File: src/rtl/data_cache_pkg.sv
// -----------------------------------------------------------------------------
// data_cache_pkg
// Shared definitions for the direct-mapped, write-through data cache:
//   - default geometry (WORD_SIZE, NUM_LINES, WORDS_PER_LINE) and the address
//     field widths derived from it (OFFSET_BITS, INDEX_BITS, TAG_BITS)
//   - controller state encoding
//   - address-field extraction helpers. The field widths are arguments, so a
//     cache built with non-default geometry can use the same helpers.
// -----------------------------------------------------------------------------
package data_cache_pkg;

    localparam int WORD_SIZE      = 16;
    localparam int NUM_LINES      = 4;
    localparam int WORDS_PER_LINE = 4;

    localparam int OFFSET_BITS = $clog2(WORDS_PER_LINE);
    localparam int INDEX_BITS  = $clog2(NUM_LINES);
    localparam int TAG_BITS    = WORD_SIZE - OFFSET_BITS - INDEX_BITS;

    typedef enum logic [1:0] {
        IDLE  = 2'd0,
        FILL  = 2'd1,
        WRITE = 2'd2,
        WDONE = 2'd3
    } state_t;

    // Low 'bits' bits of a word, all ones.
    function automatic logic [WORD_SIZE-1:0] low_mask(input int bits);
        return (WORD_SIZE'(1) << bits) - WORD_SIZE'(1);
    endfunction

    // Word offset inside the line (right-aligned).
    function automatic logic [WORD_SIZE-1:0] addr_offset(input logic [WORD_SIZE-1:0] addr,
                                                         input int off_bits);
        return addr & low_mask(off_bits);
    endfunction

    // Line index (right-aligned).
    function automatic logic [WORD_SIZE-1:0] addr_index(input logic [WORD_SIZE-1:0] addr,
                                                        input int off_bits,
                                                        input int idx_bits);
        return (addr >> off_bits) & low_mask(idx_bits);
    endfunction

    // Tag: everything above offset and index (right-aligned).
    function automatic logic [WORD_SIZE-1:0] addr_tag(input logic [WORD_SIZE-1:0] addr,
                                                      input int off_bits,
                                                      input int idx_bits);
        return addr >> (off_bits + idx_bits);
    endfunction

    // Address of the first word of the line containing addr.
    function automatic logic [WORD_SIZE-1:0] line_address(input logic [WORD_SIZE-1:0] addr,
                                                          input int off_bits);
        return addr & ~low_mask(off_bits);
    endfunction

endpackage

File: src/rtl/data_cache_array.sv
// -----------------------------------------------------------------------------
// cache_tag_data_array
// Valid / tag / data storage for a direct-mapped cache.
// Ports:
//   Clk, Reset                 clock; synchronous active-high reset clears
//                              all valid bits (tags and data are left as is)
//   rd_index -> rd_valid,      combinational read port returning the valid
//   rd_tag, rd_line            bit, tag and whole line of one index
//   fill_en/index/tag/line     full-line fill; sets the valid bit
//   upd_en/index/offset/data   single-word update of a resident line
// -----------------------------------------------------------------------------
module cache_tag_data_array
    import data_cache_pkg::*;
#(
    parameter int WORD_SIZE      = 16,
    parameter int NUM_LINES      = 4,
    parameter int WORDS_PER_LINE = 4
) (
    input  logic                                        Clk,
    input  logic                                        Reset,
    input  logic [$clog2(NUM_LINES)-1:0]                rd_index,
    output logic                                        rd_valid,
    output logic [WORD_SIZE-$clog2(WORDS_PER_LINE)-$clog2(NUM_LINES)-1:0] rd_tag,
    output logic [WORD_SIZE*WORDS_PER_LINE-1:0]         rd_line,
    input  logic                                        fill_en,
    input  logic [$clog2(NUM_LINES)-1:0]                fill_index,
    input  logic [WORD_SIZE-$clog2(WORDS_PER_LINE)-$clog2(NUM_LINES)-1:0] fill_tag,
    input  logic [WORD_SIZE*WORDS_PER_LINE-1:0]         fill_line,
    input  logic                                        upd_en,
    input  logic [$clog2(NUM_LINES)-1:0]                upd_index,
    input  logic [$clog2(WORDS_PER_LINE)-1:0]           upd_offset,
    input  logic [WORD_SIZE-1:0]                        upd_data
);

    localparam int OFF_W  = $clog2(WORDS_PER_LINE);
    localparam int IDX_W  = $clog2(NUM_LINES);
    localparam int TAG_W  = WORD_SIZE - OFF_W - IDX_W;
    localparam int LINE_W = WORD_SIZE * WORDS_PER_LINE;

    logic [NUM_LINES-1:0] valid;
    logic [TAG_W-1:0]     tags  [NUM_LINES];
    logic [LINE_W-1:0]    lines [NUM_LINES];

    assign rd_valid = valid[rd_index];
    assign rd_tag   = tags[rd_index];
    assign rd_line  = lines[rd_index];

    always_ff @(posedge Clk) begin
        if (Reset) begin
            valid <= '0;
        end else if (fill_en) begin
            valid[fill_index] <= 1'b1;
        end
    end

    // Tags and data carry no reset: a line is meaningless until its valid bit
    // is set by a fill, which writes tag and data in the same cycle.
    always_ff @(posedge Clk) begin
        if (fill_en) begin
            tags[fill_index]  <= fill_tag;
            lines[fill_index] <= fill_line;
        end else if (upd_en) begin
            lines[upd_index][upd_offset*WORD_SIZE +: WORD_SIZE] <= upd_data;
        end
    end

endmodule

File: src/rtl/data_cache.sv
// -----------------------------------------------------------------------------
// data_cache
// Direct-mapped, write-through, no-write-allocate data cache between the CPU
// data port and a line-wide data memory.
// Ports:
//   Clk, Reset          clock; synchronous active-high reset
//   cpu_read/cpu_write  CPU request (write wins when both are set)
//   cpu_address         word address, cpu_wdata write data
//   cpu_rdata           read data, valid for a read while cache_stall is 0
//   cache_stall         combinational pipeline hold
//   mem_read/mem_write  memory request, held until mem_ack
//   mem_address         line address for reads, word address for writes
//   mem_wdata           write data to memory
//   mem_rline, mem_ack  returned line (word 0 in LSBs) and completion pulse
//   hit_count/miss_count  saturating read hit / miss counters
// -----------------------------------------------------------------------------
module data_cache
#(
    parameter int WORD_SIZE      = 16,
    parameter int NUM_LINES      = 4,
    parameter int WORDS_PER_LINE = 4
) (
    input  logic                                Clk,
    input  logic                                Reset,
    input  logic                                cpu_read,
    input  logic                                cpu_write,
    input  logic [WORD_SIZE-1:0]                cpu_address,
    input  logic [WORD_SIZE-1:0]                cpu_wdata,
    output logic [WORD_SIZE-1:0]                cpu_rdata,
    output logic                                cache_stall,
    output logic                                mem_read,
    output logic                                mem_write,
    output logic [WORD_SIZE-1:0]                mem_address,
    output logic [WORD_SIZE-1:0]                mem_wdata,
    input  logic [WORD_SIZE*WORDS_PER_LINE-1:0] mem_rline,
    input  logic                                mem_ack,
    output logic [15:0]                         hit_count,
    output logic [15:0]                         miss_count
);
    import data_cache_pkg::*;

    localparam int OFF_W  = $clog2(WORDS_PER_LINE);
    localparam int IDX_W  = $clog2(NUM_LINES);
    localparam int TAG_W  = WORD_SIZE - OFF_W - IDX_W;
    localparam int LINE_W = WORD_SIZE * WORDS_PER_LINE;

    state_t state, next_state;

    logic [WORD_SIZE-1:0] addr_q;
    logic [WORD_SIZE-1:0] wdata_q;

    logic [OFF_W-1:0]  req_offset, lat_offset;
    logic [IDX_W-1:0]  req_index, lat_index, rd_index;
    logic [TAG_W-1:0]  req_tag, lat_tag, rd_tag;
    logic              rd_valid;
    logic [LINE_W-1:0] rd_line;
    logic              req_hit, lat_hit;
    logic              latch_en, fill_en, upd_en, hit_inc, miss_inc;

    assign req_offset = OFF_W'(addr_offset(cpu_address, OFF_W));
    assign req_index  = IDX_W'(addr_index(cpu_address, OFF_W, IDX_W));
    assign req_tag    = TAG_W'(addr_tag(cpu_address, OFF_W, IDX_W));
    assign lat_offset = OFF_W'(addr_offset(addr_q, OFF_W));
    assign lat_index  = IDX_W'(addr_index(addr_q, OFF_W, IDX_W));
    assign lat_tag    = TAG_W'(addr_tag(addr_q, OFF_W, IDX_W));

    // The single read port looks up the live CPU address while idle and the
    // latched request address otherwise (write-hit check on ack).
    assign rd_index = (state == IDLE) ? req_index : lat_index;
    assign req_hit  = rd_valid && (rd_tag == req_tag);
    assign lat_hit  = rd_valid && (rd_tag == lat_tag);

    cache_tag_data_array #(
        .WORD_SIZE      (WORD_SIZE),
        .NUM_LINES      (NUM_LINES),
        .WORDS_PER_LINE (WORDS_PER_LINE)
    ) u_array (
        .Clk        (Clk),
        .Reset      (Reset),
        .rd_index   (rd_index),
        .rd_valid   (rd_valid),
        .rd_tag     (rd_tag),
        .rd_line    (rd_line),
        .fill_en    (fill_en),
        .fill_index (lat_index),
        .fill_tag   (lat_tag),
        .fill_line  (mem_rline),
        .upd_en     (upd_en),
        .upd_index  (lat_index),
        .upd_offset (lat_offset),
        .upd_data   (wdata_q)
    );

    always_ff @(posedge Clk) begin
        if (Reset) begin
            state      <= IDLE;
            hit_count  <= 16'd0;
            miss_count <= 16'd0;
        end else begin
            state <= next_state;
            if (hit_inc && hit_count != 16'hFFFF) begin
                hit_count <= hit_count + 16'd1;
            end
            if (miss_inc && miss_count != 16'hFFFF) begin
                miss_count <= miss_count + 16'd1;
            end
        end
    end

    always_ff @(posedge Clk) begin
        if (latch_en) begin
            addr_q  <= cpu_address;
            wdata_q <= cpu_wdata;
        end
    end

    always_comb begin
        next_state  = state;
        cache_stall = 1'b0;
        cpu_rdata   = '0;
        mem_read    = 1'b0;
        mem_write   = 1'b0;
        mem_address = '0;
        mem_wdata   = '0;
        latch_en    = 1'b0;
        fill_en     = 1'b0;
        upd_en      = 1'b0;
        hit_inc     = 1'b0;
        miss_inc    = 1'b0;
        case (state)
            IDLE: begin
                if (cpu_write) begin
                    cache_stall = 1'b1;
                    latch_en    = 1'b1;
                    next_state  = WRITE;
                end else if (cpu_read) begin
                    if (req_hit) begin
                        cpu_rdata = rd_line[req_offset*WORD_SIZE +: WORD_SIZE];
                        hit_inc   = 1'b1;
                    end else begin
                        cache_stall = 1'b1;
                        latch_en    = 1'b1;
                        miss_inc    = 1'b1;
                        next_state  = FILL;
                    end
                end
            end
            FILL: begin
                cache_stall = 1'b1;
                mem_read    = 1'b1;
                mem_address = line_address(addr_q, OFF_W);
                if (mem_ack) begin
                    fill_en    = 1'b1;
                    next_state = IDLE;
                end
            end
            WRITE: begin
                cache_stall = 1'b1;
                mem_write   = 1'b1;
                mem_address = addr_q;
                mem_wdata   = wdata_q;
                if (mem_ack) begin
                    // Write-through: refresh the cached copy only if resident.
                    upd_en     = lat_hit;
                    next_state = WDONE;
                end
            end
            WDONE: begin
                // One unstalled cycle lets the CPU retire the write; returning
                // to IDLE afterwards keeps the same write from being reissued.
                next_state = IDLE;
            end
            default: begin
                next_state = IDLE;
            end
        endcase
    end

endmodule

File: config.mk
export PLATFORM = ihp-sg13g2
export DESIGN_NAME = data_cache
export DESIGN_NICKNAME = d
export VERILOG_FILES = /design/src/rtl/data_cache_pkg.sv /design/src/rtl/data_cache_array.sv /design/src/rtl/data_cache.sv
export SDC_FILE = /design/constraint.sdc
export NUM_CORES = 1
export LEC_CHECK = 0
export ABC_AREA = 1
export ABC_CLOCK_PERIOD_IN_PS = 3400
export BUFFER_PORTS_ARGS = -buffer_cell sg13g2_buf_2
export CAP_MARGIN = 10
export CORE_MARGIN = 30
export CORE_UTILIZATION = 55
export CTS_CLUSTER_SIZE = 4
export DETAILED_ROUTE_END_ITERATION = 8
export PLACE_DENSITY = 0.76
export SETUP_SLACK_MARGIN = 0.5
export SYNTH_ARGS = -nofsm -noshare
export SYNTH_HDL_FRONTEND = slang
export SYNTH_SLANG_ARGS = --single-unit
File: constraint.sdc
create_clock -name Clk -period 3.4 [get_ports Clk]
set_input_delay 0.68 -clock Clk [delete_from_list [all_inputs] [get_ports Clk]]
set_output_delay 0.68 -clock Clk [all_outputs]
set_load 0.01 [all_outputs]
# After elaboration in Yosys (flattened, before gate mapping)
# Memories as Yosys holds them, arrays and structs flattened.
# Cells that the tools add are included.
# totals
regBits,70
latchBits,0
mem_bits_rw,304
romBits,0
out_inout_bits,83
wordCells,204
n_memories,2
# memory_table
memory,words,word_bits,read_ports,rd_ports_with_merged_regs,write_ports,line_no,source
u_array.lines,4,64,1,0,1,data_cache_array.sv:42,logic [LINE_W-1:0] lines [NUM_LINES];
u_array.tags,4,12,1,0,1,data_cache_array.sv:41,logic [TAG_W-1:0] tags [NUM_LINES];
# op_classes
add_sub_neg,3
n_mul,0
div,0
order_cmp,3
n_eq_ne,11
n_shift,3
muxes,103
bitwise_logic,65
reduce_logical,8
# ops
cell,count
$mux W1,86
$mux W16,5
$mux W64,1
$or A1 B1 Y1,64
$shift A16 B34 Y64 const A,1
$shiftx A16 B34 Y64,1
$shiftx A64 B7 Y16,1
$neg A6 Y34,1
$add A16 B1 Y16 const B,2
$ne A16 B16 Y1 const B,2
$pmux W16 S2,1
$eq A12 B12 Y1,2
$mux W2,6
$pmux W2 S4,1
$lt A2 B3 Y1 const B,2
$ne A3 B3 Y1 const B,2
$logic_and A1 B1 Y1,5
$eq A2 B2 Y1 const B,2
$ne A2 B2 Y1 const B,2
$or A4 B4 Y4,1
$reduce_and A4 Y1,1
$bmux W1 S2,1
$demux W1 S2,1
$eq A2 B1 Y1 const B,1
other kinds (4),4

# Logic depth before layout (Yosys ltp)
# Gate-level depths: netlist (run 1).
# depth
ltp_word,11
ltp_mapped,25

# By module
# Synthesis (run 1) repeated with hierarchy kept, for this count alone.
# unflattened
cells_unflattened,2570
hier_area_um2,36700.3
# by_module_without_submodules
module,n_inst,cells_each,area_each_um2
cache_tag_data_array,1,1983,28807.9
data_cache,1,587,7892.4

# Worst setup path after synthesis (run 1)
# OpenSTA, ideal clock, no wires.
# synth_timing
path_type,input to output
startpoint,input cpu_address[2]
endpoint,output cpu_rdata[10]
arrival_ns,1.959
required_time_ns,2.720
setup_slack_ns,0.761
path_stages,14
path_buffers,5
cell_sequence,nand2b_2 -> buf_8 -> nand2_2 -> buf_8 -> buf_16 -> nand2_1 -> nand3_1 -> nand3b_1 -> nand3_1 -> nor4_1 -> nand4_1 -> buf_2 -> buf_2 -> a21oi_1
# synth_via
elab_chain_cells,8
word_cells_on_any_way,12
classes_between,eq/ne: 1; shift: 1; mux: 7; reduce/logical: 1; memory: 2
# synth_rtl
item,line_no,source
start: declaration,data_cache.sv:27,"input logic [WORD_SIZE-1:0] cpu_address,"
$mux W2 *,data_cache.sv:69,assign rd_index = (state == IDLE) ? req_index : lat_index;
"parallel branches: the longest is 3 deep, another holds $mem_v2 Z4 W64",-,
$mux W16 *,data_cache.sv:137,if (req_hit) begin
$mux W16 *,data_cache.sv:136,end else if (cpu_read) begin
$mux W16 *,data_cache.sv:132,if (cpu_write) begin
$mux W16 *,data_cache.sv:130,case (state)
end: declaration,data_cache.sv:29,"output logic [WORD_SIZE-1:0] cpu_rdata,"
# Mark *: on every way between the ends. The select of a mux whose other input is x is not followed.

# Worst setup path in the final report (run 1)
# layout_timing
startpoint,input cpu_address[2]
endpoint,output cpu_rdata[15]
# Same word-level chain as after synthesis.

==> impl_metrics.prom, run 1 <==
# TYPE chip_impl_metric gauge
chip_impl_info{name="status",value="finished, violations left"} 1
chip_impl_info{name="violated_checks",value="max-fanout violations"} 1
chip_impl_metric{name="synth_cell_types",unit=""} 32
chip_impl_metric{name="timing.critical_path.required",unit="ns"} 2.72
chip_impl_metric{name="grt_usage",unit=""} 0.117
chip_impl_metric{name="maxCapViolCount",unit=""} 0
chip_impl_info{name="critPathCaptureType",value="output pin"} 1
chip_impl_metric{name="detail-route-antenna-nets",unit=""} 0
chip_impl_metric{name="num_antenna_cells",unit=""} 0
chip_impl_metric{name="die-area",unit="um^2"} 113000
chip_impl_info{name="grt_setup_unrepaired",value="yes"} 1
chip_impl_info{name="critical_path_source_type",value="input port"} 1
chip_impl_metric{name="max_fanout_violation_count",unit=""} 1
chip_impl_metric{name="cellLeakagePower",unit="nW"} 1890
chip_impl_metric{name="route.detailed.drc",unit=""} 0
chip_impl_metric{name="final_net_count",unit=""} 3666
chip_impl_metric{name="first_global_vias",unit=""} 20500
chip_impl_metric{name="power_switching",unit="W"} 0.00495
chip_impl_metric{name="synth.mux.area_fraction",unit=""} 0.00609
chip_impl_metric{name="clock-sinks",unit=""} 374
chip_impl_metric{name="post_place_setup_slack",unit="ns"} 0.153
chip_impl_metric{name="crit_fanout",unit=""} 7
chip_impl_metric{name="fmaxAchievable",unit="MHz"} 314
chip_impl_metric{name="power_frac_seq",unit=""} 0.469
chip_impl_metric{name="power_frac_comb",unit=""} 0.198
chip_impl_metric{name="finalMaxSlewViolations",unit=""} 0
chip_impl_info{name="min_path_type",value="flip-flop to flip-flop"} 1
chip_impl_metric{name="pwr_density_cell",unit="nW/um^2"} 390
chip_impl_metric{name="max-vdd-ir-drop",unit="V"} 0.0198
chip_impl_info{name="path_type_of_the_worst_setup_path",value="input port to output pin"} 1
chip_impl_metric{name="ctsHtreeMaxLevel",unit=""} 4
chip_impl_info{name="tritoncts",value="done"} 1
chip_impl_metric{name="place.detailed.hpwl",unit="um"} 80900
chip_impl_metric{name="initial_utilization",unit=""} 0.558
chip_impl_metric{name="dieHeight",unit="um"} 335
chip_impl_metric{name="area_growth_syn_to_layout",unit="%"} 21.9
chip_impl_metric{name="std_cell_rows",unit=""} 72
chip_impl_metric{name="p_int",unit="W"} 0.0149
chip_impl_metric{name="wl_metal4",unit="um"} 9340
chip_impl_metric{name="multiInputGateArea",unit="um^2"} 18800
chip_impl_info{name="cts-root-buf",value="sg13g2_buf_8"} 1
chip_impl_metric{name="detail_route.vias_per_cell",unit=""} 5.97
chip_impl_metric{name="wl_metal2",unit="um"} 49200
chip_impl_metric{name="port_buffers",unit=""} 183
chip_impl_metric{name="actual_slew_at_the_worst_max_slew_pin",unit="ns"} 0.384
chip_impl_metric{name="detailed_routing_iterations_pass_1",unit=""} 5
chip_impl_metric{name="compound_gate_portion_of_the_synthesized_area",unit=""} 0.0854
chip_impl_metric{name="metal3_length",unit="um"} 47000
chip_impl_metric{name="register_bit_count_reported_by_yosys",unit=""} 374
chip_impl_metric{name="wirelength",unit="um"} 106000
chip_impl_metric{name="cts-buffers-inserted",unit=""} 111
chip_impl_metric{name="antenna_found_initial",unit=""} 0
chip_impl_metric{name="post_synth_inst_count",unit=""} 2751
chip_impl_metric{name="swShare",unit=""} 0.249
chip_impl_metric{name="worstSkewPairLatency",unit="ns"} 0.42
chip_impl_metric{name="fp.coreArea",unit="um^2"} 74900
chip_impl_metric{name="die-width",unit="um"} 335
chip_impl_metric{name="syn_avg_cell_area",unit="um^2"} 15.2
chip_impl_metric{name="routed_wirelength_normalized_by_instance_count",unit="um"} 29.7
chip_impl_metric{name="min_period_over_period",unit=""} 0.938
chip_impl_metric{name="floorplan.io_pins",unit=""} 184
chip_impl_metric{name="fin_skew",unit="ns"} 0.00859
chip_impl_metric{name="setup-tns-final",unit="ns"} 0
chip_impl_metric{name="gp_congestion",unit=""} 0.583
chip_impl_metric{name="cts_buffer_depth",unit=""} 3
chip_impl_metric{name="pnr_worst_setup_slack",unit="ns"} 0.212
chip_impl_metric{name="area_share_of_xor_xnor_cells_in_the_synthesized_design",unit=""} 0.00835
chip_impl_metric{name="report.final.hold_viol_count",unit=""} 0
chip_impl_metric{name="vias",unit=""} 21300
chip_impl_metric{name="cts.reportedPaths.clkPinSlew",unit="ns"} 0.02
chip_impl_metric{name="pin_count_of_the_biggest_net_entering_global_routing",unit=""} 17
chip_impl_metric{name="grt_overflow_total",unit=""} 0
chip_impl_metric{name="report.final.setup_viol",unit=""} 0
chip_impl_metric{name="final.min_clock_period",unit="ns"} 3.19
chip_impl_metric{name="regArea",unit="um^2"} 18300
chip_impl_info{name="dominantRegCellSynth",value="sg13g2_dfrbpq_1"} 1
chip_impl_metric{name="grt_pass1_wl",unit="um"} 152000
chip_impl_info{name="synth_comb_area_leader",value="simple AND/OR/NAND/NOR gates"} 1
chip_impl_metric{name="synth_warnings",unit=""} 1
chip_impl_metric{name="synthesized_area",unit="um^2"} 41700
chip_impl_metric{name="critPathArrivalTime",unit="ns"} 2.51
chip_impl_metric{name="worst_slew_margin_rel",unit=""} 0.847
chip_impl_metric{name="synthSimpleGateAreaFrac",unit=""} 0.348
chip_impl_metric{name="nWellTaps",unit=""} 0
chip_impl_metric{name="synth-seq-area-share",unit=""} 0.439
chip_impl_metric{name="filler_cell_count",unit=""} 3561
chip_impl_metric{name="dr.first_iter.drc_count",unit=""} 1587
chip_impl_metric{name="pwr-share-clk",unit=""} 0.332
chip_impl_metric{name="layout-drive-gt1-share",unit=""} 0.283
==> synthesized netlist by cell type, drive strengths merged (11+ instances only) <==
| library cell | instances | area share |
|---|---|---|
| nand2 | 1203 | 0.25 |
| dfrbpq | 374 | 0.44 |
| buf | 235 | 0.098 |
| a21oi | 223 | 0.052 |
| nor2 | 173 | 0.032 |
| nand3 | 112 | 0.024 |
| inv | 107 | 0.014 |
| o21ai | 89 | 0.019 |
| nand4 | 72 | 0.019 |
| a221oi | 40 | 0.014 |
| nor2b | 38 | 0.0090 |
| nand2b | 34 | 0.0077 |
| mux2 | 14 | 0.0061 |
| xnor2 | 13 | 0.0045 |
| xor2 | 11 | 0.0038 |
==> registers in the layout, indices dropped and copies added (netlist names) <==
signal and flops:
addr_q 16, u_array.tags 48, miss_count 16, wdata_q 16, state 2, u_array.lines 256
hit_count 16, u_array.valid 4
==> cell type report <==
cell class,count,share of cell area
Inverter,107,0.0120
Multi-Input combinational cell,2034,0.370
Clock inverter,1,0.000143
Sequential cell,374,0.360
Clock buffer,113,0.100
Tie cell,374,0.0534
Timing Repair Buffer,563,0.104
==> timing repair <==
| action | in CTS | in global routing |
|---|---|---|
| hold endpoints to repair | 0 | 0 |
| hold buffers | 0 | 0 |
| resized for setup | 51 | 125 |
| setup buffers | 46 | 94 |
| pin swaps | 14 | 20 |
| setup endpoints to repair | 103 | 273 |
| gates cloned | 0 | 0 |
==> critical path: stages <==
cell             delay [ns]
sg13g2_buf_2           0.07
sg13g2_nand2b_2        0.13
sg13g2_nand2_2         0.12
sg13g2_buf_2           0.16
sg13g2_nand2b_1        0.09
sg13g2_nand3_1         0.10
sg13g2_nand2_2         0.09
sg13g2_nand2b_1        0.06
sg13g2_nand3_1         0.13
sg13g2_nor4_2          0.17
sg13g2_nand4_1         0.23
sg13g2_buf_8           0.17
sg13g2_buf_1           0.08
sg13g2_a21oi_2         0.10
sg13g2_buf_2           0.12
==> final timing paths <==
path	from	endpoint	slack, ns	cells after the start
worst max-delay path	cpu_address[2]	cpu_rdata[15]	0.21	15
worst min-delay path	u_array.lines[2][34]	u_array.lines[2][34]	0.29	2
worst max register to register	state[0]	u_array.lines[0][58]	0.31	27
worst min register to register	u_array.lines[2][34]	u_array.lines[2][34]	0.29	2
==> power by group through the flow <==
stage | clock, W | sequential [W] | combinational (W)
6_report | 0.00659 | 0.00931 | 0.00393
5_1_grt | 0.00678 | 0.00943 | 0.00429
4_1_cts | 0.00659 | 0.00930 | 0.00368
3_5_place_dp | 0 | 0.00932 | 0.00354
3_3_place_gp | 0 | 0.00929 | 0.00341
2_1_floorplan | 0 | 0.00894 | 0.00296
==> cell families (layout without fill, tap and decap cells) <==
kind of cell | count (synthesis) | in the layout
multiplexers | 14 | 14
AO/OA/AOI/OAI | 353 | 353
XOR/XNOR | 24 | 24
flip-flops | 374 | 374
AND/OR/NAND/NOR | 1643 | 1643
other | 1 | 374
buffers and inverters | 342 | 784
==> metal layers <==
layer,track usage,share of wire,vias to the layer above
Metal5,0.000424,0.0025,-
Metal4,0.0158,0.088,36
Metal3,0.191,0.44,1106
Metal2,0.271,0.47,9807
Metal1,-,-,10300
==> layout by cell type, fill, tap and decap left out, types with 72 or more instances in the layout <==
| cell | Yosys | layout |
|---|---|---|
| sg13g2_dfrbpq_1 | 374 | 370 |
| sg13g2_nand2_2 | 511 | 516 |
| sg13g2_inv_1 | 102 | 101 |
| sg13g2_buf_2 | 10 | 222 |
| sg13g2_nor2_1 | 150 | 149 |
| sg13g2_nand4_1 | 72 | 72 |
| sg13g2_nand2_1 | 692 | 687 |
| sg13g2_o21ai_1 | 89 | 89 |
| sg13g2_nand3_1 | 112 | 112 |
| sg13g2_buf_1 | 107 | 272 |
| sg13g2_a21oi_1 | 197 | 181 |
| sg13g2_tiehi | 1 | 374 |
| sg13g2_buf_16 | 27 | 114 |
==> per-stage QoR <==
stage	cells	hold WS, ns	cell area, um^2	utilization	total power, W
after floorplan	3124	0.266	44400	-	0.0119
after CTS	3472	0.289	49500	0.661	0.0196
after global placement	3312	0.282	43800	0.585	0.0127
final	3566	0.288	50900	0.679	0.0198
after global routing	3566	0.300	50900	0.679	0.0205
after detailed placement	3312	0.283	43800	0.585	0.0129
Note: power is estimated with default switching activity, not from simulation.
==> run 2, diff against run 1 <==
- PLACE_DENSITY: 0.76 -> 0.75
==> run 2 against run 1 <==
Effect of this change:
- the run still ends with max-fanout violations unresolved
- non-clock buffer count fell by 58
- worst hold slack got worse by 0.00097 ns
- design area decreased by 1.6%
- worst setup slack better by 0.13 ns
- sequential power barely moved
- via count fell by 3.0%
- wire length is 2.2% lower
- sequential cell count did not move
- clock power about the same
- maximum frequency is 4.2% higher
- combinational power decreased by 2%
- critical path depth increased by 17
==> impl_metrics.prom, run 2 (synthesized netlist as in run 1, its figures left out) <==
# TYPE chip_impl_metric gauge
chip_impl_info{name="max_flop_register",value="u_array.lines"} 1
chip_impl_metric{name="grt_overflow_total",unit=""} 0
chip_impl_info{name="timing.critical_path.slowest_stage_cell",value="sg13g2_nor2_2"} 1
chip_impl_metric{name="timing.critical_path.buf_inv",unit=""} 17
chip_impl_metric{name="cellLeakagePower",unit="nW"} 1910
chip_impl_metric{name="worst_slew_margin_rel",unit=""} 0.807
chip_impl_metric{name="slowest_stage_delay_cp",unit="ns"} 0.19
chip_impl_metric{name="gp_congestion",unit=""} 0.565
chip_impl_metric{name="wl_metal4",unit="um"} 7620
chip_impl_info{name="layout_commonest_cell",value="sg13g2_nand2_1"} 1
chip_impl_metric{name="actual_slew_at_the_worst_max_slew_pin",unit="ns"} 0.484
chip_impl_info{name="most-common-layout-cells",value="sg13g2_nand2_1 (675), sg13g2_nand2_2 (528), sg13g2_tiehi (374)"} 1
chip_impl_metric{name="num_antenna_cells",unit=""} 0
chip_impl_info{name="critPathLaunch",value="cpu_address[2]"} 1
chip_impl_metric{name="fmaxAchievable",unit="MHz"} 327
chip_impl_metric{name="detailed_routing_iterations_pass_1",unit=""} 5
chip_impl_metric{name="antenna_found_initial",unit=""} 0
chip_impl_metric{name="max-vdd-ir-drop",unit="V"} 0.0199
chip_impl_metric{name="cts.reportedPaths.clkPinSlew",unit="ns"} 0.02
chip_impl_metric{name="place.detailed.hpwl",unit="um"} 80800
chip_impl_metric{name="fin_skew",unit="ns"} 0.0107
chip_impl_info{name="holdCritStartpoint",value="u_array.tags[0][7]"} 1
chip_impl_metric{name="grt_pass1_wl",unit="um"} 152000
chip_impl_metric{name="dieHeight",unit="um"} 335
chip_impl_metric{name="port_buffers",unit=""} 183
chip_impl_metric{name="vias",unit=""} 20700
chip_impl_info{name="critical_path_source_type",value="input port"} 1
chip_impl_metric{name="detail_route.vias_per_cell",unit=""} 5.89
chip_impl_metric{name="post_placement_cell_area",unit="um^2"} 43800
chip_impl_metric{name="final.min_clock_period",unit="ns"} 3.06
chip_impl_metric{name="hold-worst-slack",unit="ns"} 0.287
chip_impl_metric{name="metal3_length",unit="um"} 45400
chip_impl_info{name="most_frequent_cell_on_the_critical_path",value="sg13g2_buf_1"} 1
chip_impl_info{name="violated_checks",value="max-fanout violations"} 1
chip_impl_metric{name="wl_metal2",unit="um"} 50200
chip_impl_metric{name="fp.coreArea",unit="um^2"} 74900
chip_impl_metric{name="pin_count_of_the_biggest_net_entering_global_routing",unit=""} 17
chip_impl_metric{name="finalMaxSlewViolations",unit=""} 0
chip_impl_metric{name="grt_usage",unit=""} 0.117
chip_impl_metric{name="std_cell_rows",unit=""} 72
chip_impl_metric{name="area_growth_syn_to_layout",unit="%"} 19.9
chip_impl_info{name="reg_top3",value="u_array.lines x256, u_array.tags x48"} 1
chip_impl_metric{name="total_power",unit="W"} 0.0197
chip_impl_metric{name="holdBufCountCts",unit=""} 0
chip_impl_info{name="path_type_of_the_worst_setup_path",value="input port to flip-flop"} 1
chip_impl_info{name="grt_setup_unrepaired",value="yes"} 1
chip_impl_metric{name="filler_cell_count",unit=""} 3656
chip_impl_metric{name="maxCapViolCount",unit=""} 0
chip_impl_metric{name="wirelength",unit="um"} 103000
chip_impl_info{name="cts-root-buf",value="sg13g2_buf_8"} 1
chip_impl_info{name="regToRegStartpoint",value="state[0]"} 1
chip_impl_metric{name="min_period_over_period",unit=""} 0.900
chip_impl_metric{name="worstSkewPairLatency",unit="ns"} 0.42
chip_impl_info{name="top_signal_layer_used",value="Metal5"} 1
chip_impl_info{name="tritoncts",value="done"} 1
chip_impl_metric{name="pwr_density_cell",unit="nW/um^2"} 394
chip_impl_metric{name="layout-drive-gt1-share",unit=""} 0.279
chip_impl_info{name="min_path_type",value="flip-flop to flip-flop"} 1
chip_impl_info{name="critPathTopFamily",value="buffers and inverters"} 1
chip_impl_metric{name="cts_buffer_depth",unit=""} 3
chip_impl_info{name="critPathCaptureType",value="flip-flop"} 1
chip_impl_metric{name="ctsHtreeMaxLevel",unit=""} 4
chip_impl_metric{name="first_global_vias",unit=""} 20500
chip_impl_metric{name="detail-route-antenna-nets",unit=""} 0
chip_impl_metric{name="routed_wirelength_normalized_by_instance_count",unit="um"} 29.5
chip_impl_metric{name="dr.first_iter.drc_count",unit=""} 1684
chip_impl_metric{name="design_area",unit="um^2"} 50100
chip_impl_metric{name="crit_fanout",unit=""} 8
chip_impl_metric{name="route.detailed.drc",unit=""} 0
chip_impl_metric{name="timing.critical_path.required",unit="ns"} 3.68
chip_impl_metric{name="max_ffs_per_register",unit=""} 256
chip_impl_metric{name="cts-buffers-inserted",unit=""} 111
chip_impl_metric{name="max_fanout_violation_count",unit=""} 1
chip_impl_metric{name="final_net_count",unit=""} 3608
chip_impl_metric{name="die-width",unit="um"} 335
chip_impl_metric{name="nWellTaps",unit=""} 0
chip_impl_metric{name="report.final.setup_viol",unit=""} 0
chip_impl_info{name="status",value="finished, violations left"} 1
chip_impl_metric{name="post-route-util",unit=""} 0.669
chip_impl_metric{name="report.final.hold_viol_count",unit=""} 0
chip_impl_metric{name="critPathArrivalTime",unit="ns"} 3.34
chip_impl_metric{name="initial_utilization",unit=""} 0.558
chip_impl_metric{name="clock-sinks",unit=""} 374
chip_impl_metric{name="floorplan.io_pins",unit=""} 184
chip_impl_metric{name="die-area",unit="um^2"} 113000
[run 2: worst register-to-register path, delay by kind of cell, from the launching register on]
family,cells,stage delay [ns]
AND/OR/NAND/NOR,13,1.21
AO/OA/AOI/OAI,2,0.14
buffers and inverters,18,1.38
flip-flops,1,0.20
[run 2: what timing repair did]
action	4_1_cts	5_1_grt
gates resized for setup	67	47
setup buffers	47	32
cloned	0	0
hold endpoints to repair	0	0
pin swaps	22	40
endpoints found under the setup margin	257	150
[run 2: path summary, 6_finish.rpt]
kind / to / slack [ns] / cells after the start
setup reg to reg: hit_count[4] / 0.36 / 33
hold reg to reg: u_array.tags[0][7] / 0.29 / 2
setup / recovery: hit_count[4] / 0.34 / 32
hold / removal: u_array.tags[0][7] / 0.29 / 2
[run 2: through the flow]
step | worst slack, ns | TNS, ns | instances
after floorplan | 0.761 | 0 | 3124
after global placement | 0.0869 | 0 | 3315
after detailed placement | -0.0358 | -0.204 | 3315
after CTS | 0.378 | 0 | 3476
after global routing | 0.173 | 0 | 3508
final | 0.340 | 0 | 3508
[run 2: power by group]
part           switching, W  internal [W]  total [W]
clock network       0.00180       0.00478    0.00658
logic               0.00222       0.00163    0.00386
registers          0.000868       0.00844    0.00930
total               0.00489        0.0148     0.0197
[run 2: cell type report]
cell class	instances	area, um^2	area share
clock buffers	113	5100	0.102
clock inverters	1	7.26	0.000145
inverters	107	604	0.0121
multi-input cells	2034	18900	0.377
flip-flops and latches	374	18300	0.366
tie cells	374	2710	0.0542
repair buffers	505	4420	0.0883
[run 2: per-layer routing]
metal   GRT usage  vias up
Metal5          0        -
Metal4    0.00844       26
Metal3      0.188      994
Metal2      0.281     9396
Metal1          -    10200
